[src/rtl/matrix_mult_seq.sv]
// matrix_mult_seq: sequential N x N matrix multiplier, valid/ready in and out, one shared MAC.
// Optional macro MATMUL_SAT_EN: saturate results to OW bits and add the sat_flag output.
module matrix_mult_seq #(
    parameter int N      = 3,
    parameter int W      = 8,
    parameter int OW     = 2*W,
    parameter int SIGNED = 0
) (
    input  logic          clk,
    input  logic          rst,
    input  logic [W-1:0]  in_data,
    input  logic          in_valid,
    output logic          in_ready,
    output logic [OW-1:0] out_data,
    output logic          out_valid,
    input  logic          out_ready,
    output logic          out_last,
`ifdef MATMUL_SAT_EN
    output logic          sat_flag,
`endif
    output logic          busy
);
    localparam int AW  = 2*W + $clog2(N);
    localparam int IW  = $clog2(N);
    localparam int AIW = $clog2(N*N);
    localparam int BW  = $clog2(2*N*N);

    typedef enum logic [1:0] {S_LOAD, S_MAC, S_OUT} state_t;

    state_t         r_state;
    logic [BW-1:0]  r_beat;
    logic [IW-1:0]  r_i, r_j, r_k;
    logic [AW-1:0]  r_acc;
    logic [OW-1:0]  r_outData;
    logic           r_outLast;
    logic [W-1:0]   r_a [N*N];
    logic [W-1:0]   r_b [N*N];

    logic [AIW-1:0] w_wrIdx, w_aIdx, w_bIdx;
    logic [W-1:0]   w_aElem, w_bElem;
    logic [AW-1:0]  w_aExt, w_bExt, w_prod, w_sum;
    logic [OW-1:0]  w_conv;
    logic           w_lastBeat, w_lastK, w_lastElem;

    // Beats below N*N land in A, the rest in B, both row-major.
    assign w_wrIdx    = (r_beat < BW'(N*N)) ? AIW'(r_beat) : AIW'(r_beat - BW'(N*N));
    assign w_aIdx     = AIW'(r_i) * AIW'(N) + AIW'(r_k);
    assign w_bIdx     = AIW'(r_k) * AIW'(N) + AIW'(r_j);
    assign w_aElem    = r_a[w_aIdx];
    assign w_bElem    = r_b[w_bIdx];
    assign w_aExt     = {{(AW-W){(SIGNED != 0) && w_aElem[W-1]}}, w_aElem};
    assign w_bExt     = {{(AW-W){(SIGNED != 0) && w_bElem[W-1]}}, w_bElem};
    assign w_prod     = w_aExt * w_bExt;
    assign w_sum      = r_acc + w_prod;
    assign w_lastBeat = (r_beat == BW'(2*N*N-1));
    assign w_lastK    = (r_k == IW'(N-1));
    assign w_lastElem = (r_i == IW'(N-1)) && (r_j == IW'(N-1));

`ifdef MATMUL_SAT_EN
    logic w_clamped;
    logic r_sat;

    generate
        if (OW < AW) begin : g_sat
            if (SIGNED != 0) begin : g_signed
                always_comb begin
                    w_conv    = w_sum[OW-1:0];
                    w_clamped = 1'b0;
                    if (w_sum[AW-1:OW-1] != {(AW-OW+1){w_sum[AW-1]}}) begin
                        w_clamped = 1'b1;
                        w_conv    = w_sum[AW-1] ? {1'b1, {(OW-1){1'b0}}} : {1'b0, {(OW-1){1'b1}}};
                    end
                end
            end else begin : g_unsigned
                always_comb begin
                    w_conv    = w_sum[OW-1:0];
                    w_clamped = 1'b0;
                    if (|w_sum[AW-1:OW]) begin
                        w_clamped = 1'b1;
                        w_conv    = '1;
                    end
                end
            end
        end else begin : g_full
            assign w_conv    = w_sum[OW-1:0];
            assign w_clamped = 1'b0;
        end
    endgenerate

    assign sat_flag = r_sat && (r_state == S_OUT);
`else
    assign w_conv = w_sum[OW-1:0];
`endif

    // Operand storage needs no reset; it is always fully rewritten before use.
    always_ff @(posedge clk) begin
        if (in_valid && in_ready) begin
            if (r_beat < BW'(N*N)) begin
                r_a[w_wrIdx] <= in_data;
            end else begin
                r_b[w_wrIdx] <= in_data;
            end
        end
    end

    always_ff @(posedge clk or posedge rst) begin
        if (rst) begin
            r_state   <= S_LOAD;
            r_beat    <= '0;
            r_i       <= '0;
            r_j       <= '0;
            r_k       <= '0;
            r_acc     <= '0;
            r_outData <= '0;
            r_outLast <= 1'b0;
`ifdef MATMUL_SAT_EN
            r_sat     <= 1'b0;
`endif
        end else begin
            case (r_state)
                S_LOAD: begin
                    if (in_valid) begin
                        if (w_lastBeat) begin
                            r_beat  <= '0;
                            r_i     <= '0;
                            r_j     <= '0;
                            r_k     <= '0;
                            r_acc   <= '0;
                            r_state <= S_MAC;
                        end else begin
                            r_beat <= r_beat + BW'(1);
                        end
                    end
                end
                S_MAC: begin
                    if (w_lastK) begin
                        r_k       <= '0;
                        r_acc     <= '0;
                        r_outData <= w_conv;
                        r_outLast <= w_lastElem;
`ifdef MATMUL_SAT_EN
                        r_sat     <= w_clamped;
`endif
                        r_state   <= S_OUT;
                    end else begin
                        r_k   <= r_k + IW'(1);
                        r_acc <= w_sum;
                    end
                end
                S_OUT: begin
                    // out_data and out_last stay frozen until the sink takes them.
                    if (out_ready) begin
                        if (r_outLast) begin
                            r_i       <= '0;
                            r_j       <= '0;
                            r_outLast <= 1'b0;
                            r_state   <= S_LOAD;
                        end else begin
                            if (r_j == IW'(N-1)) begin
                                r_j <= '0;
                                r_i <= r_i + IW'(1);
                            end else begin
                                r_j <= r_j + IW'(1);
                            end
                            r_state <= S_MAC;
                        end
                    end
                end
                default: r_state <= S_LOAD;
            endcase
        end
    end

    assign in_ready  = (r_state == S_LOAD) && !rst;
    assign out_valid = (r_state == S_OUT);
    assign out_data  = r_outData;
    assign out_last  = r_outLast;
    assign busy      = !((r_state == S_LOAD) && (r_beat == '0));

endmodule

[config.mk]
export PLATFORM = asap7
export DESIGN_NAME = matrix_mult_seq
export DESIGN_NICKNAME = d
export VERILOG_FILES = /design/src/rtl/matrix_mult_seq.sv
export SDC_FILE = /design/constraint.sdc
export NUM_CORES = 1
export LEC_CHECK = 0
export BUFFER_PORTS_ARGS = -buffer_cell BUFx3_ASAP7_75t_R
export CAP_MARGIN = 20
export CORE_MARGIN = 1
export CORE_UTILIZATION = 30
export CORNER = BC
export CTS_CLUSTER_DIAMETER = 8
export DETAILED_ROUTE_END_ITERATION = 10
export PLACE_DENSITY_LB_ADDON = 0.12
export SLEW_MARGIN = 20
export SYNTH_ARGS = -nofsm -noshare
export SYNTH_HDL_FRONTEND = slang
export SYNTH_SLANG_ARGS = --single-unit
[constraint.sdc]
# times in ps, capacitances in fF
create_clock -name clk -period 870 [get_ports clk]
set_input_delay 87 -clock clk [delete_from_list [all_inputs] [get_ports clk]]
set_output_delay 87 -clock clk [all_outputs]
set_load 2 [all_outputs]
Word-level counts from Yosys, hierarchy flattened
Memories as Yosys holds them, arrays and structs flattened.
Cells that the tools add are included.
- $add $sub $neg: 8
- $lt $le $gt $ge: 1
- multiplexer cells: 33
- reduce and logical (&&, ||, !) cells: 18
- $mul: 3
- equal/unequal tests: 11
- operator list (operator ; number):
    $mux W18 ; 3
    $pmux W18 S2 ; 1
    $mux W2 ; 13
    $add A18 B16 Y18 ; 1
    $mul A8 B8 Y16 ; 1
    $pmux W2 S2 ; 3
    $mux W1 ; 9
    $add A4 B2 Y4 ; 2
    $eq A2 B2 Y1 const B ; 4
    $mul A2 B2 Y4 const B ; 2
    $reduce_and A4 Y1 ; 2
    $add A2 B1 Y2 const B ; 3
    $ne A2 B2 Y1 const B ; 3
    $pmux W2 S3 ; 1
    $reduce_and A3 Y1 ; 2
    $reduce_bool A2 Y1 ; 3
    $add A5 B1 Y5 const B ; 1
    $eq A5 B5 Y1 const B ; 1
    $logic_not A5 Y1 ; 1
    $lt A5 B4 Y1 const B ; 1
    $mux W5 ; 1
    $reduce_and A5 Y1 ; 1
    $logic_and A1 B1 Y1 ; 4
    $mux W4 ; 1
    8 further kinds ; 10
- input port bits: 12
- memory bits (writable): 144
- bits in registers: 48
- memories kept: 2
- memory list (memory ; words ; width ; read ports ; clocked after Yosys merged registers in ; wr ports ; RTL line ; source):
    r_a ; 9 ; 8 ; 1 ; 0 ; 1 ; 36 ; logic [W-1:0] r_a [N*N];
    r_b ; 9 ; 8 ; 1 ; 0 ; 1 ; 37 ; logic [W-1:0] r_b [N*N];

Depth between registers and ports, before layout
Gate-level depths: netlist (run 1).
An unclocked memory read counts as a cell.
- word-level depth: 7
- mapped depth: 30
- depth with buffers taken out: 27

Least setup slack after synthesis (run 1)
Ideal clock, no wire load.
- path type: register -> register
- start: register r_i[0]
- end: register r_outData[14], in the netlist out_data[14]
- period minus slack after synthesis: 725.4 ps
- stages on the path, launching flop included: 28
- slack: 144.6 ps
- library setup time: 14.7 ps
- data arrival time: 710.7 ps
- path through: DFFASRHQNx1 -> BUFx2 -> XOR2x2 -> BUFx2 -> BUFx2 -> AND2x2 -> AO221x1 -> OA211x2 -> OR3x1 -> OAI21x1 -> AND2x2 -> FAx1 -> FAx1 -> AND2x2 -> FAx1 -> INVx1 -> FAx1 -> MAJx2 -> MAJx2 -> MAJx2 -> MAJx2 -> MAJx2 -> MAJx2 -> MAJx2 -> MAJx2 -> XNOR2x2 -> NAND2x1 -> OA21x2
- longest elaborated chain between the ends: 5
- RTL lines (what ; RTL line ; source):
    from (decl) ; 32 ; logic [IW-1:0] r_i, r_j, r_k;
    from (signal assigned) ; 161 ; r_i <= r_i + IW'(1);
    $mul A2 B2 Y4 ; 47 ; assign w_aIdx = AIW'(r_i) * AIW'(N) + AIW'(r_k);
    $add A4 B2 Y4 ; 47 ;
    $mem_v2 Z9 W8 ; - ;
    $mul A8 B8 Y16 ; 53 ; assign w_prod = w_aExt * w_bExt;
    $add A18 B16 Y18 ; 54 ; assign w_sum = r_acc + w_prod;
    to (signal assigned) ; 139 ; r_outData <= w_conv;
    to (decl) ; 34 ; logic [OW-1:0] r_outData;
Every way passes these cells.
A chain may end at the register's enable or synchronous reset.

Final worst setup path (run 1)
- start: register r_k[1]
- end: register r_outData[14], in the netlist out_data[14]
- longest elaborated chain between the ends: 5
- elaborated cells on any way between the ends: 9
- those cells by class: 3 x add/sub; 2 x mul; 1 x eq/ne; 1 x reduce/logical; 2 x memory
- RTL lines (what ; RTL line ; source):
    from (decl) ; 32 ;
    from (signal assigned) ; 146 ; r_k <= r_k + IW'(1);
    $mul A2 B2 Y4 ; 48 ; assign w_bIdx = AIW'(r_k) * AIW'(N) + AIW'(r_j);
    $add A4 B2 Y4 ; 48 ;
    $mem_v2 Z9 W8 ; - ;
    $mul A8 B8 Y16 ; 53 ;
    $add A18 B16 Y18 ; 54 ;
Several ways; a longest one is shown, not always the timed one.

==> qor.log, run 1 <==
qor: placement.dp.final_hpwl 3280 um
qor: critical_path.critical_path.most_common_cell MAJx2_ASAP7_75t_R
qor: die.start_util 30.3%
qor: job.maxCapViolCount 0
qor: grt.grt_start_max_net_pins 41
qor: placement.port-buffer-count 31
qor: timing.least_margin_pin_slew 210 ps
qor: min_path.hold_class reg2reg
qor: clock_tree.ctsRootBufferMaster BUFx8_ASAP7_75t_R
qor: clock_tree.insertion_delay 64 ps
qor: final_layout.layout.nets 1,486
qor: clock_tree.post-cts-setup-buffer-count 0
qor: final_layout.mostFrequentLayoutCell NAND2x1_ASAP7_75t_R
qor: grt.first_pass_grt_wire_length 6630 um
qor: clock_tree.holdBufCountCts 0
qor: final_layout.antenna_cells 0
qor: final_layout.layout-drive-gt1-share 36.0%
qor: route.number_of_iterations_in_the_first_detailed_routing_pass 5
qor: route.vias 12,500
qor: final_layout.most-common-layout-cells NAND2x1_ASAP7_75t_R, OA21x2_ASAP7_75t_R, DFFHQNx1_ASAP7_75t_R
qor: logic_synthesis.yosysSeqAreaShare 32.3%
qor: critical_path.critical_path.startpoint_type register
qor: die.top_level_ports 32
qor: timing.post-route-period-util 93.7%
qor: die.chipHeight 26.7 um
qor: critical_path.timing.critical_path.fanout_max 23
qor: logic_synthesis.synth.avg_cell_area 0.128 um2
qor: timing.setup_tns 0 ps
qor: outcome.run_status complete, no violations
qor: die.std_cell_rows 91
qor: route.post_drt_via_cell_ratio 7.72
qor: logic_synthesis.yosysWarnings 1
qor: logic_synthesis.async_flop_share 24.2%
qor: grt.gr-total-overflow 0
qor: placement.gpl.final_weighted_congestion 0.570
qor: critical_path.arrival_time_of_data_at_the_critical_path_endpoint 862 ps
qor: logic_synthesis.synthesis.area 184 um2
qor: clock_tree.cts_max_path_buffers 2
qor: die.die-area 715 um2
qor: critical_path.required 917 ps
qor: grt.grt_use_total 7.73%
qor: logic_synthesis.synth.distinct_cells 44
qor: placement.placed_area 186 um2
qor: logic_synthesis.postSynthCellCount 1,432
qor: timing.min_period 815 ps
qor: timing.timing_max_transition_violations_final 0
qor: critical_path.cp_slowest_stage_delay 78 ps
qor: clock_tree.clock_sink_count 190
qor: grt.first_global_vias 11,000
qor: timing.max_slew_margin_vs_limit 34.3%
qor: critical_path.cpLargestDelayFamily adder cells
qor: route.antenna_left 0
qor: timing.hold_viol_final 0
qor: timing.setup_viol 0
qor: critical_path.cp_num_buf_inv 2
qor: route.post_drt_wl_per_cell 2.77 um
qor: timing.rsz_0062_raised_after_global_routing false
qor: die.core_region_area 606 um2
qor: logic_synthesis.synth-seq-cells 190
qor: timing.fmaxAchievable 1230 MHz
qor: clock_tree.tritoncts built
qor: critical_path.slowest_stage FAx1_ASAP7_75t_R
qor: clock_tree.post_cts_resize_count 0
qor: final_layout.syn2layout_area_growth 5.66%
qor: route.wl 4490 um
qor: critical_path.worst_setup_path_class reg2reg
qor: die.die-width 26.7 um
qor: timing.timing.clock.skew 7.35 ps
qor: clock_tree.total_cts_buffers 17
qor: clock_tree.clk_transition_reported_paths 11 ps
qor: route.first_iter_violations 349
qor: final_layout.design_area 194 um2
qor: clock_tree.clock_tree.htree_level_count 4
qor: logic_synthesis.synthFlopType DFFHQNx1_ASAP7_75t_R
qor: route.post-route-drc-count 0
qor: critical_path.sort_of_element_at_the_end_of_the_critical_path register
[worst paths after layout]
| path | cells past startpoint | to | startpoint | slack, ps |
|---|---|---|---|---|
| max | 25 | out_data[14] | r_k[1] | 55 |
| min | 1 | r_acc[1] | r_acc[1] | 39 |
| max reg2reg | 25 | out_data[14] | r_k[1] | 55 |
| min reg2reg | 1 | r_acc[1] | r_acc[1] | 39 |
| max in group asynchronous | 3 | r_acc[0] | rst | 736 |
| min in group asynchronous | 2 | r_beat[4] | rst | 41 |
[Yosys cell counts (all sizes together) (37+ instances only)]
cell type    n  area, um2
NAND2      183       16.0
DFFASRHQN   46       17.4
OA21       166       16.9
XNOR2       39       6.30
INV        114       5.03
OA211       37       4.32
AO21        94       8.22
AND2       121       10.6
NOR2        43       3.76
FA          45       9.19
BUF        112       8.82
DFFHQN     144       42.0
[cells by family (layout without fill, tap and decap cells)]
group,count (synthesis),in the layout,share of synthesized area (%)
AOI/OAI and AO/OA,406,406,24.9
and+or+nand+nor,484,484,23.6
DFF,190,190,32.3
xor gates and xnor gates,59,59,5.18
other,1,46,0.0238
buffers and inverters,226,191,7.54
adders and majority gates,66,66,6.50
[per-layer routing]
metal / global-route usage [%] / vias to the layer above / wire length [um]
M1: - / 4687 / -
M6: 0 / 0 / 0
M3: 15.1 / 472 / 2150
M4: 1.69 / 66 / 219
M2: 19.1 / 7319 / 2040
M5: 1.71 / 0 / 84
M7: 0 / - / 0
[metrics by stage]
stage / setup slack, ps / std cells / util (%) / hold slack (ps)
after floorplan: 145 / 1477 / - / 37.2
after global placement: 69.1 / 1592 / 30.7 / 38.6
after detailed placement: 63.0 / 1592 / 30.7 / 38.8
after CTS: 57.7 / 1624 / 32.0 / 37.3
after global routing: 21.9 / 1624 / 32.0 / 38.0
final: 54.8 / 1624 / 32.0 / 39.4
[area by class of cell]
class                      instances  area (um2)
fill                            2801         412
multi-input combinational       1015         110
sequential                       190        59.4
clock buffer                      22        6.28
tap                              182        5.31
inverter                         114        5.03
timing repair buffer              45        3.94
tie                               46        2.01
clock inverter                    10        1.72
[flip-flops by register name, indices dropped and copies added, names as in the netlist]
name	flops
r_k	2
out_last	1
r_a	72
r_beat	5
r_acc	16
r_j	2
r_i	2
out_data	16
r_b	72
r_state	2
Power of run 1 is left out: the tool's default activity adds up to more than one toggle a clock period on the data nets, which glitch-free logic cannot reach.
==> run 2, diff against run 1 <==
- PLACE_DENSITY: unset -> 0.45
- PLACE_DENSITY_LB_ADDON: 0.12 -> unset
==> run 2 against run 1 <==
Net effect: critical path depth shrank 1; cell area is essentially flat; via count shrank 1.3%; clock skew grew 13 ps; die area is the same.
==> qor.log, run 2 (same netlist as run 1, synthesis figures left out) <==
qor: outcome.run_status complete, no violations
qor: die.die-width 26.7 um
qor: die.die-area 715 um2
qor: clock_tree.ctsRootBufferMaster BUFx8_ASAP7_75t_R
qor: route.wl 4470 um
qor: critical_path.arrival_time_of_data_at_the_critical_path_endpoint 853 ps
qor: final_layout.mostFrequentLayoutCell NAND2x1_ASAP7_75t_R
qor: clock_tree.total_cts_buffers 17
qor: route.post_drt_wl_per_cell 2.75 um
qor: clock_tree.insertion_delay 77 ps
qor: grt.first_pass_grt_wire_length 6660 um
qor: critical_path.sort_of_element_at_the_end_of_the_critical_path register
qor: final_layout.layout-drive-gt1-share 36.1%
qor: final_layout.antenna_cells 0
qor: clock_tree.clock_tree.htree_level_count 4
qor: final_layout.final_core_util 32.0%
qor: placement.dp.cells 1,594
qor: final_layout.finalNonFillerCells 1,626
qor: critical_path.r2r-end out_data[14]
qor: timing.timing.clock.skew 20.7 ps
qor: route.vias 12,400
qor: critical_path.worst_setup_path_startpoint r_i[1]
qor: die.chipHeight 26.7 um
qor: placement.gpl.final_weighted_congestion 0.584
qor: critical_path.critical_path_cell_list XNOR2x1 -> OR3x1 -> NAND2x1 -> OA211x2 -> OR3x1 -> OAI21x1 -> AND2x2 -> FAx1 -> FAx1 -> AND2x2 -> FAx1 -> INVx1 -> FAx1 -> MAJx2 -> MAJx2 -> MAJx2 -> MAJx2 -> MAJx2 -> MAJx2 -> MAJx2 -> MAJx2 -> XNOR2x2 -> NAND2x1 -> OA21x2
qor: critical_path.timing.critical_path.fanout_max 14
qor: critical_path.timing.reg2reg.setup_slack 64 ps
qor: grt.gr-total-overflow 0
qor: critical_path.required 917 ps
qor: critical_path.cp_slowest_stage_delay 79 ps
qor: critical_path.worst_r2r_startpoint r_i[1]
qor: timing.hold_viol_final 0
qor: grt.grt_start_max_net_pins 45
qor: timing.min_period 806 ps
qor: critical_path.worst_setup_path_class reg2reg
qor: timing.least_margin_pin_slew 223 ps
qor: clock_tree.cts_max_path_buffers 2
qor: route.post_drt_via_cell_ratio 7.61
qor: clock_tree.post-cts-setup-buffer-count 0
qor: route.detail_route.wirelength.m2 1920 um
qor: timing.timing_max_transition_violations_final 0
qor: die.std_cell_rows 91
qor: timing.post-route-period-util 92.6%
qor: die.top_level_ports 32
qor: critical_path.critical_path.endpoint out_data[14]
qor: route.routed-wl-m3 2220 um
qor: route.first_iter_violations 303
qor: clock_tree.clock_sink_count 190
qor: timing.setup_tns 0 ps
qor: placement.dp.final_hpwl 3250 um
qor: timing.max_slew_margin_vs_limit 30.5%
qor: final_layout.syn2layout_area_growth 5.64%
qor: grt.grt_use_total 7.76%
qor: route.route.m4.wl 241 um
qor: timing.fmaxAchievable 1240 MHz
qor: route.post-route-drc-count 0
qor: critical_path.critical_path.most_common_cell MAJx2_ASAP7_75t_R
qor: clock_tree.tritoncts built
qor: job.maxCapViolCount 0
qor: critical_path.number_of_cell_instances_on_the_worst_register_to_register_path 24
qor: route.antenna_left 0
qor: clock_tree.post_cts_resize_count 0
qor: min_path.hold_class in2async
qor: die.core_region_area 606 um2
qor: timing.setup_viol 0
qor: placement.port-buffer-count 31
qor: grt.first_global_vias 11,100
qor: clock_tree.clk_transition_reported_paths 12 ps
qor: critical_path.critical_path.startpoint_type register
qor: final_layout.most-common-layout-cells NAND2x1_ASAP7_75t_R, OA21x2_ASAP7_75t_R, DFFHQNx1_ASAP7_75t_R
qor: critical_path.slowest_stage FAx1_ASAP7_75t_R
qor: clock_tree.holdBufCountCts 0
qor: timing.rsz_0062_raised_after_global_routing false
qor: final_layout.layout.nets 1,488
qor: route.number_of_iterations_in_the_first_detailed_routing_pass 4
qor: die.start_util 30.3%
qor: final_layout.top_regs r_a x72, r_b x72
-- run 2: cell count changes in the layout (fill, tap and decap cells not counted), sizes merged --
cell     previous run  this run
BUF                67        71
INV               121       120
CKINVDC             3         2
-- run 2: final cells by class --
cell class,instances,area [um2]
Fill cell,2794,412
Clock buffer,24,6.55
Timing Repair Buffer,47,4.11
Inverter,114,5.03
Clock inverter,8,1.25
Tap cell,182,5.31
Tie cell,46,2.01
Multi-Input combinational cell,1015,110
Sequential cell,190,59.4
-- run 2: critical path, delay by kind of cell (launching register included) --
family	cells	cell delay, ps
flip-flops	1	76
AO/OA/AOI/OAI	3	71
XOR/XNOR	2	58
AND/OR/NAND/NOR	6	172
adder cells (fa/ha/maj)	12	374
buffers and inverters	1	17
-- run 2: how the worst min path moves through the flow --
stage	start	to	slack, ps
after floorplan	r_acc[14]	r_acc[14]	37
after global placement	r_acc[9]	r_acc[9]	39
after detailed placement	r_acc[1]	r_acc[1]	38
after CTS	rst	r_i[0]	31
after global routing	rst	r_i[1]	19
final	rst	r_i[1]	22
-- run 2: routing by layer --
metal  global-route usage (%)  part of all wire (%)
M7                          0                     0
M4                       1.98                   5.4
M2                       18.2                    43
M3                       15.7                    50
M6                          0                     0
M5                       1.85                   1.9
-- run 2: per-stage QoR --
step | area [um2] | hold WS, ps | setup slack (ps)
after global routing | 194 | 18.7 | 26.8
after floorplan | 186 | 37.2 | 145
after detailed placement | 186 | 38.4 | 82.0
after CTS | 194 | 31.4 | 77.5
after global placement | 186 | 38.6 | 87.3
final | 194 | 21.7 | 64.0
Power of run 2 is left out for the same reason.
==> run 3, diff against run 2 <==
- ABC_AREA: unset -> 1
==> run 3 against run 2 <==
Net effect: synthesized area down 3.1%; sequential cell count stayed put; core utilization increased by 0.84 points; maximum frequency up 0.12%; via count fell by 6.6%; setup slack better by 0.93 ps; die area fell by 2.9%; final cell count is 4.1% higher; register-to-register slack about the same; wire length decreased by 9.9%; worst hold slack improved by 16 ps; first-iteration DRC count shrank 34%.
==> qor.log, run 3 <==
qor: logic_synthesis.postSynthCellCount 1,471
qor: clock_tree.clock_sink_count 190
qor: logic_synthesis.synth.distinct_cells 39
qor: placement.preCtsSetupSlack 73.7 ps
qor: grt.grt_use_total 7.18%
qor: final_layout.syn2layout_area_growth 7.74%
qor: critical_path.sort_of_element_at_the_end_of_the_critical_path register
qor: clock_tree.insertion_delay 65 ps
qor: final_layout.layout.nets 1,558
qor: critical_path.slowest_stage FAx1_ASAP7_75t_R
qor: clock_tree.clock_tree.htree_level_count 4
qor: route.routed-wl-m3 1870 um
qor: grt.grt_start_max_net_pins 50
qor: route.route.m4.wl 209 um
qor: route.post_drt_via_cell_ratio 6.84
qor: critical_path.required 926 ps
qor: route.vias 11,600
qor: timing.min_period 805 ps
qor: grt.gr-total-overflow 0
qor: clock_tree.tritoncts built
qor: critical_path.critical_path.startpoint_type register
qor: route.antenna_left 0
qor: route.detail_route.wirelength.m2 1890 um
qor: clock_tree.post-cts-setup-buffer-count 0
qor: final_layout.mostFrequentLayoutCell INVx1_ASAP7_75t_R
qor: route.post_drt_wl_per_cell 2.38 um
qor: logic_synthesis.synth.top_cells.by_area DFFHQNx1_ASAP7_75t_R, DFFASRHQNx1_ASAP7_75t_R, NAND2x1_ASAP7_75t_R, NOR2x1_ASAP7_75t_R, OA21x2_ASAP7_75t_R
qor: logic_synthesis.synthFlopType DFFHQNx1_ASAP7_75t_R
qor: placement.dp.final_hpwl 2960 um
qor: timing.setup_viol 0
qor: route.number_of_iterations_in_the_first_detailed_routing_pass 4
qor: logic_synthesis.synth_top_cells_by_count INVx1_ASAP7_75t_R, NAND2x1_ASAP7_75t_R, NOR2x1_ASAP7_75t_R
qor: timing.fmaxAchievable 1240 MHz
qor: timing.rsz_0062_raised_after_global_routing false
qor: grt.first_global_vias 10,500
qor: die.start_util 30.5%
qor: route.post-route-drc-count 0
qor: logic_synthesis.synth_top_cell_area_share 23.6%
qor: logic_synthesis.async_flop_share 24.2%
qor: outcome.run_status complete, no violations
qor: die.die-area 695 um2
qor: timing.max_slew_margin_vs_limit 47.4%
qor: timing.least_margin_pin_slew 168 ps
qor: timing.post-route-period-util 92.5%
qor: critical_path.cp_slowest_stage_delay 79 ps
qor: logic_synthesis.synth-seq-cells 190
qor: die.die-width 26.4 um
qor: logic_synthesis.area_leader_netlist DFFHQNx1_ASAP7_75t_R
qor: die.chipHeight 26.4 um
qor: critical_path.timing.critical_path.fanout_max 37
qor: timing.timing.clock.skew 6.97 ps
qor: logic_synthesis.yosysSeqAreaShare 33.4%
qor: final_layout.layout-drive-gt1-share 22.6%
qor: timing.setup_tns 0 ps
qor: clock_tree.post_cts_resize_count 0
qor: die.core_region_area 584 um2
qor: logic_synthesis.synth.avg_cell_area 0.121 um2
qor: timing.hold_viol_final 0
qor: min_path.hold_class reg2reg
qor: final_layout.top_regs r_a x72, r_b x72
qor: timing.timing_max_transition_violations_final 0
qor: grt.first_pass_grt_wire_length 6100 um
qor: clock_tree.cts_max_path_buffers 2
qor: placement.port-buffer-count 31
qor: job.maxCapViolCount 0
qor: critical_path.arrival_time_of_data_at_the_critical_path_endpoint 861 ps
qor: clock_tree.total_cts_buffers 17
qor: placement.gpl.final_weighted_congestion 0.557
qor: route.first_iter_violations 200
qor: die.top_level_ports 32
qor: final_layout.antenna_cells 0
qor: final_layout.most-common-layout-cells INVx1_ASAP7_75t_R, NAND2x1_ASAP7_75t_R, NOR2x1_ASAP7_75t_R
qor: critical_path.worst_setup_path_class reg2reg
qor: clock_tree.holdBufCountCts 0
qor: logic_synthesis.synthesis.area 178 um2
qor: die.std_cell_rows 89
qor: clock_tree.clk_transition_reported_paths 12 ps
qor: logic_synthesis.synth_most_common_cell INVx1_ASAP7_75t_R
qor: logic_synthesis.yosysWarnings 1
qor: clock_tree.ctsRootBufferMaster BUFx8_ASAP7_75t_R
qor: timing.layout_setup_ws 64.9 ps
qor: critical_path.timing.reg2reg.setup_slack 65 ps
qor: route.wl 4020 um
==> run 3: final timing paths <==
| check | startpoint | to | cells past startpoint |
|---|---|---|---|
| worst max-delay path | r_k[1] | out_data[14] | 29 |
| worst min-delay path | r_acc[5] | r_acc[5] | 1 |
| worst max register to register | r_k[1] | out_data[14] | 29 |
| worst min register to register | r_acc[5] | r_acc[5] | 1 |
| max in group asynchronous | rst | r_acc[10] | 3 |
| min in group asynchronous | rst | out_data[0] | 3 |
==> run 3: area by class of cell <==
class	count	area [um2]
Timing Repair Buffer	35	3.12
Fill cell	2850	392
Sequential cell	190	59.4
Tap cell	178	5.19
Clock inverter	12	3.16
Tie cell	46	2.01
Clock buffer	20	5.89
Inverter	221	9.86
Multi-Input combinational cell	990	103
==> run 3: routing by layer <==
layer  up-vias  GRT usage, %  share of wire (%)
M1        4554             -                  -
M5           0          1.55                1.4
M7           -             0                  0
M6           0             0                  0
M3         353          13.5                 46
M4          39          1.98                5.2
M2        6620          18.1                 47
==> run 3: through the flow <==
stage	utilization (%)	instance area (um2)	hold slack [ps]	cells
after floorplan	-	180	36.4	1516
after global placement	31.3	183	37.8	1660
after detailed placement	31.3	183	38.3	1660
after CTS	32.8	192	37.6	1692
after global routing	32.8	192	35.9	1692
final	32.8	192	37.9	1692
==> run 3: logic make-up after synthesis <==
kind of cell               synth area share [%]
and+or+nand+nor                            24.0
AOI/OAI and AO/OA                          23.5
buffers and inverters                      8.66
DFF                                        33.4
xor gates and xnor gates                   5.06
adders and majority gates                  5.38
other                                    0.0246
==> run 3: worst max-delay path, delay by kind of cell, from the launching register on <==
| kind | cells | cell delay [ps] |
|---|---|---|
| xor+xnor | 2 | 56 |
| fa+ha+maj | 4 | 167 |
| simple gates | 6 | 135 |
| buf+inv | 5 | 109 |
| compound gates | 12 | 232 |
| flops | 1 | 75 |
Power of run 3 is left out for the same reason.
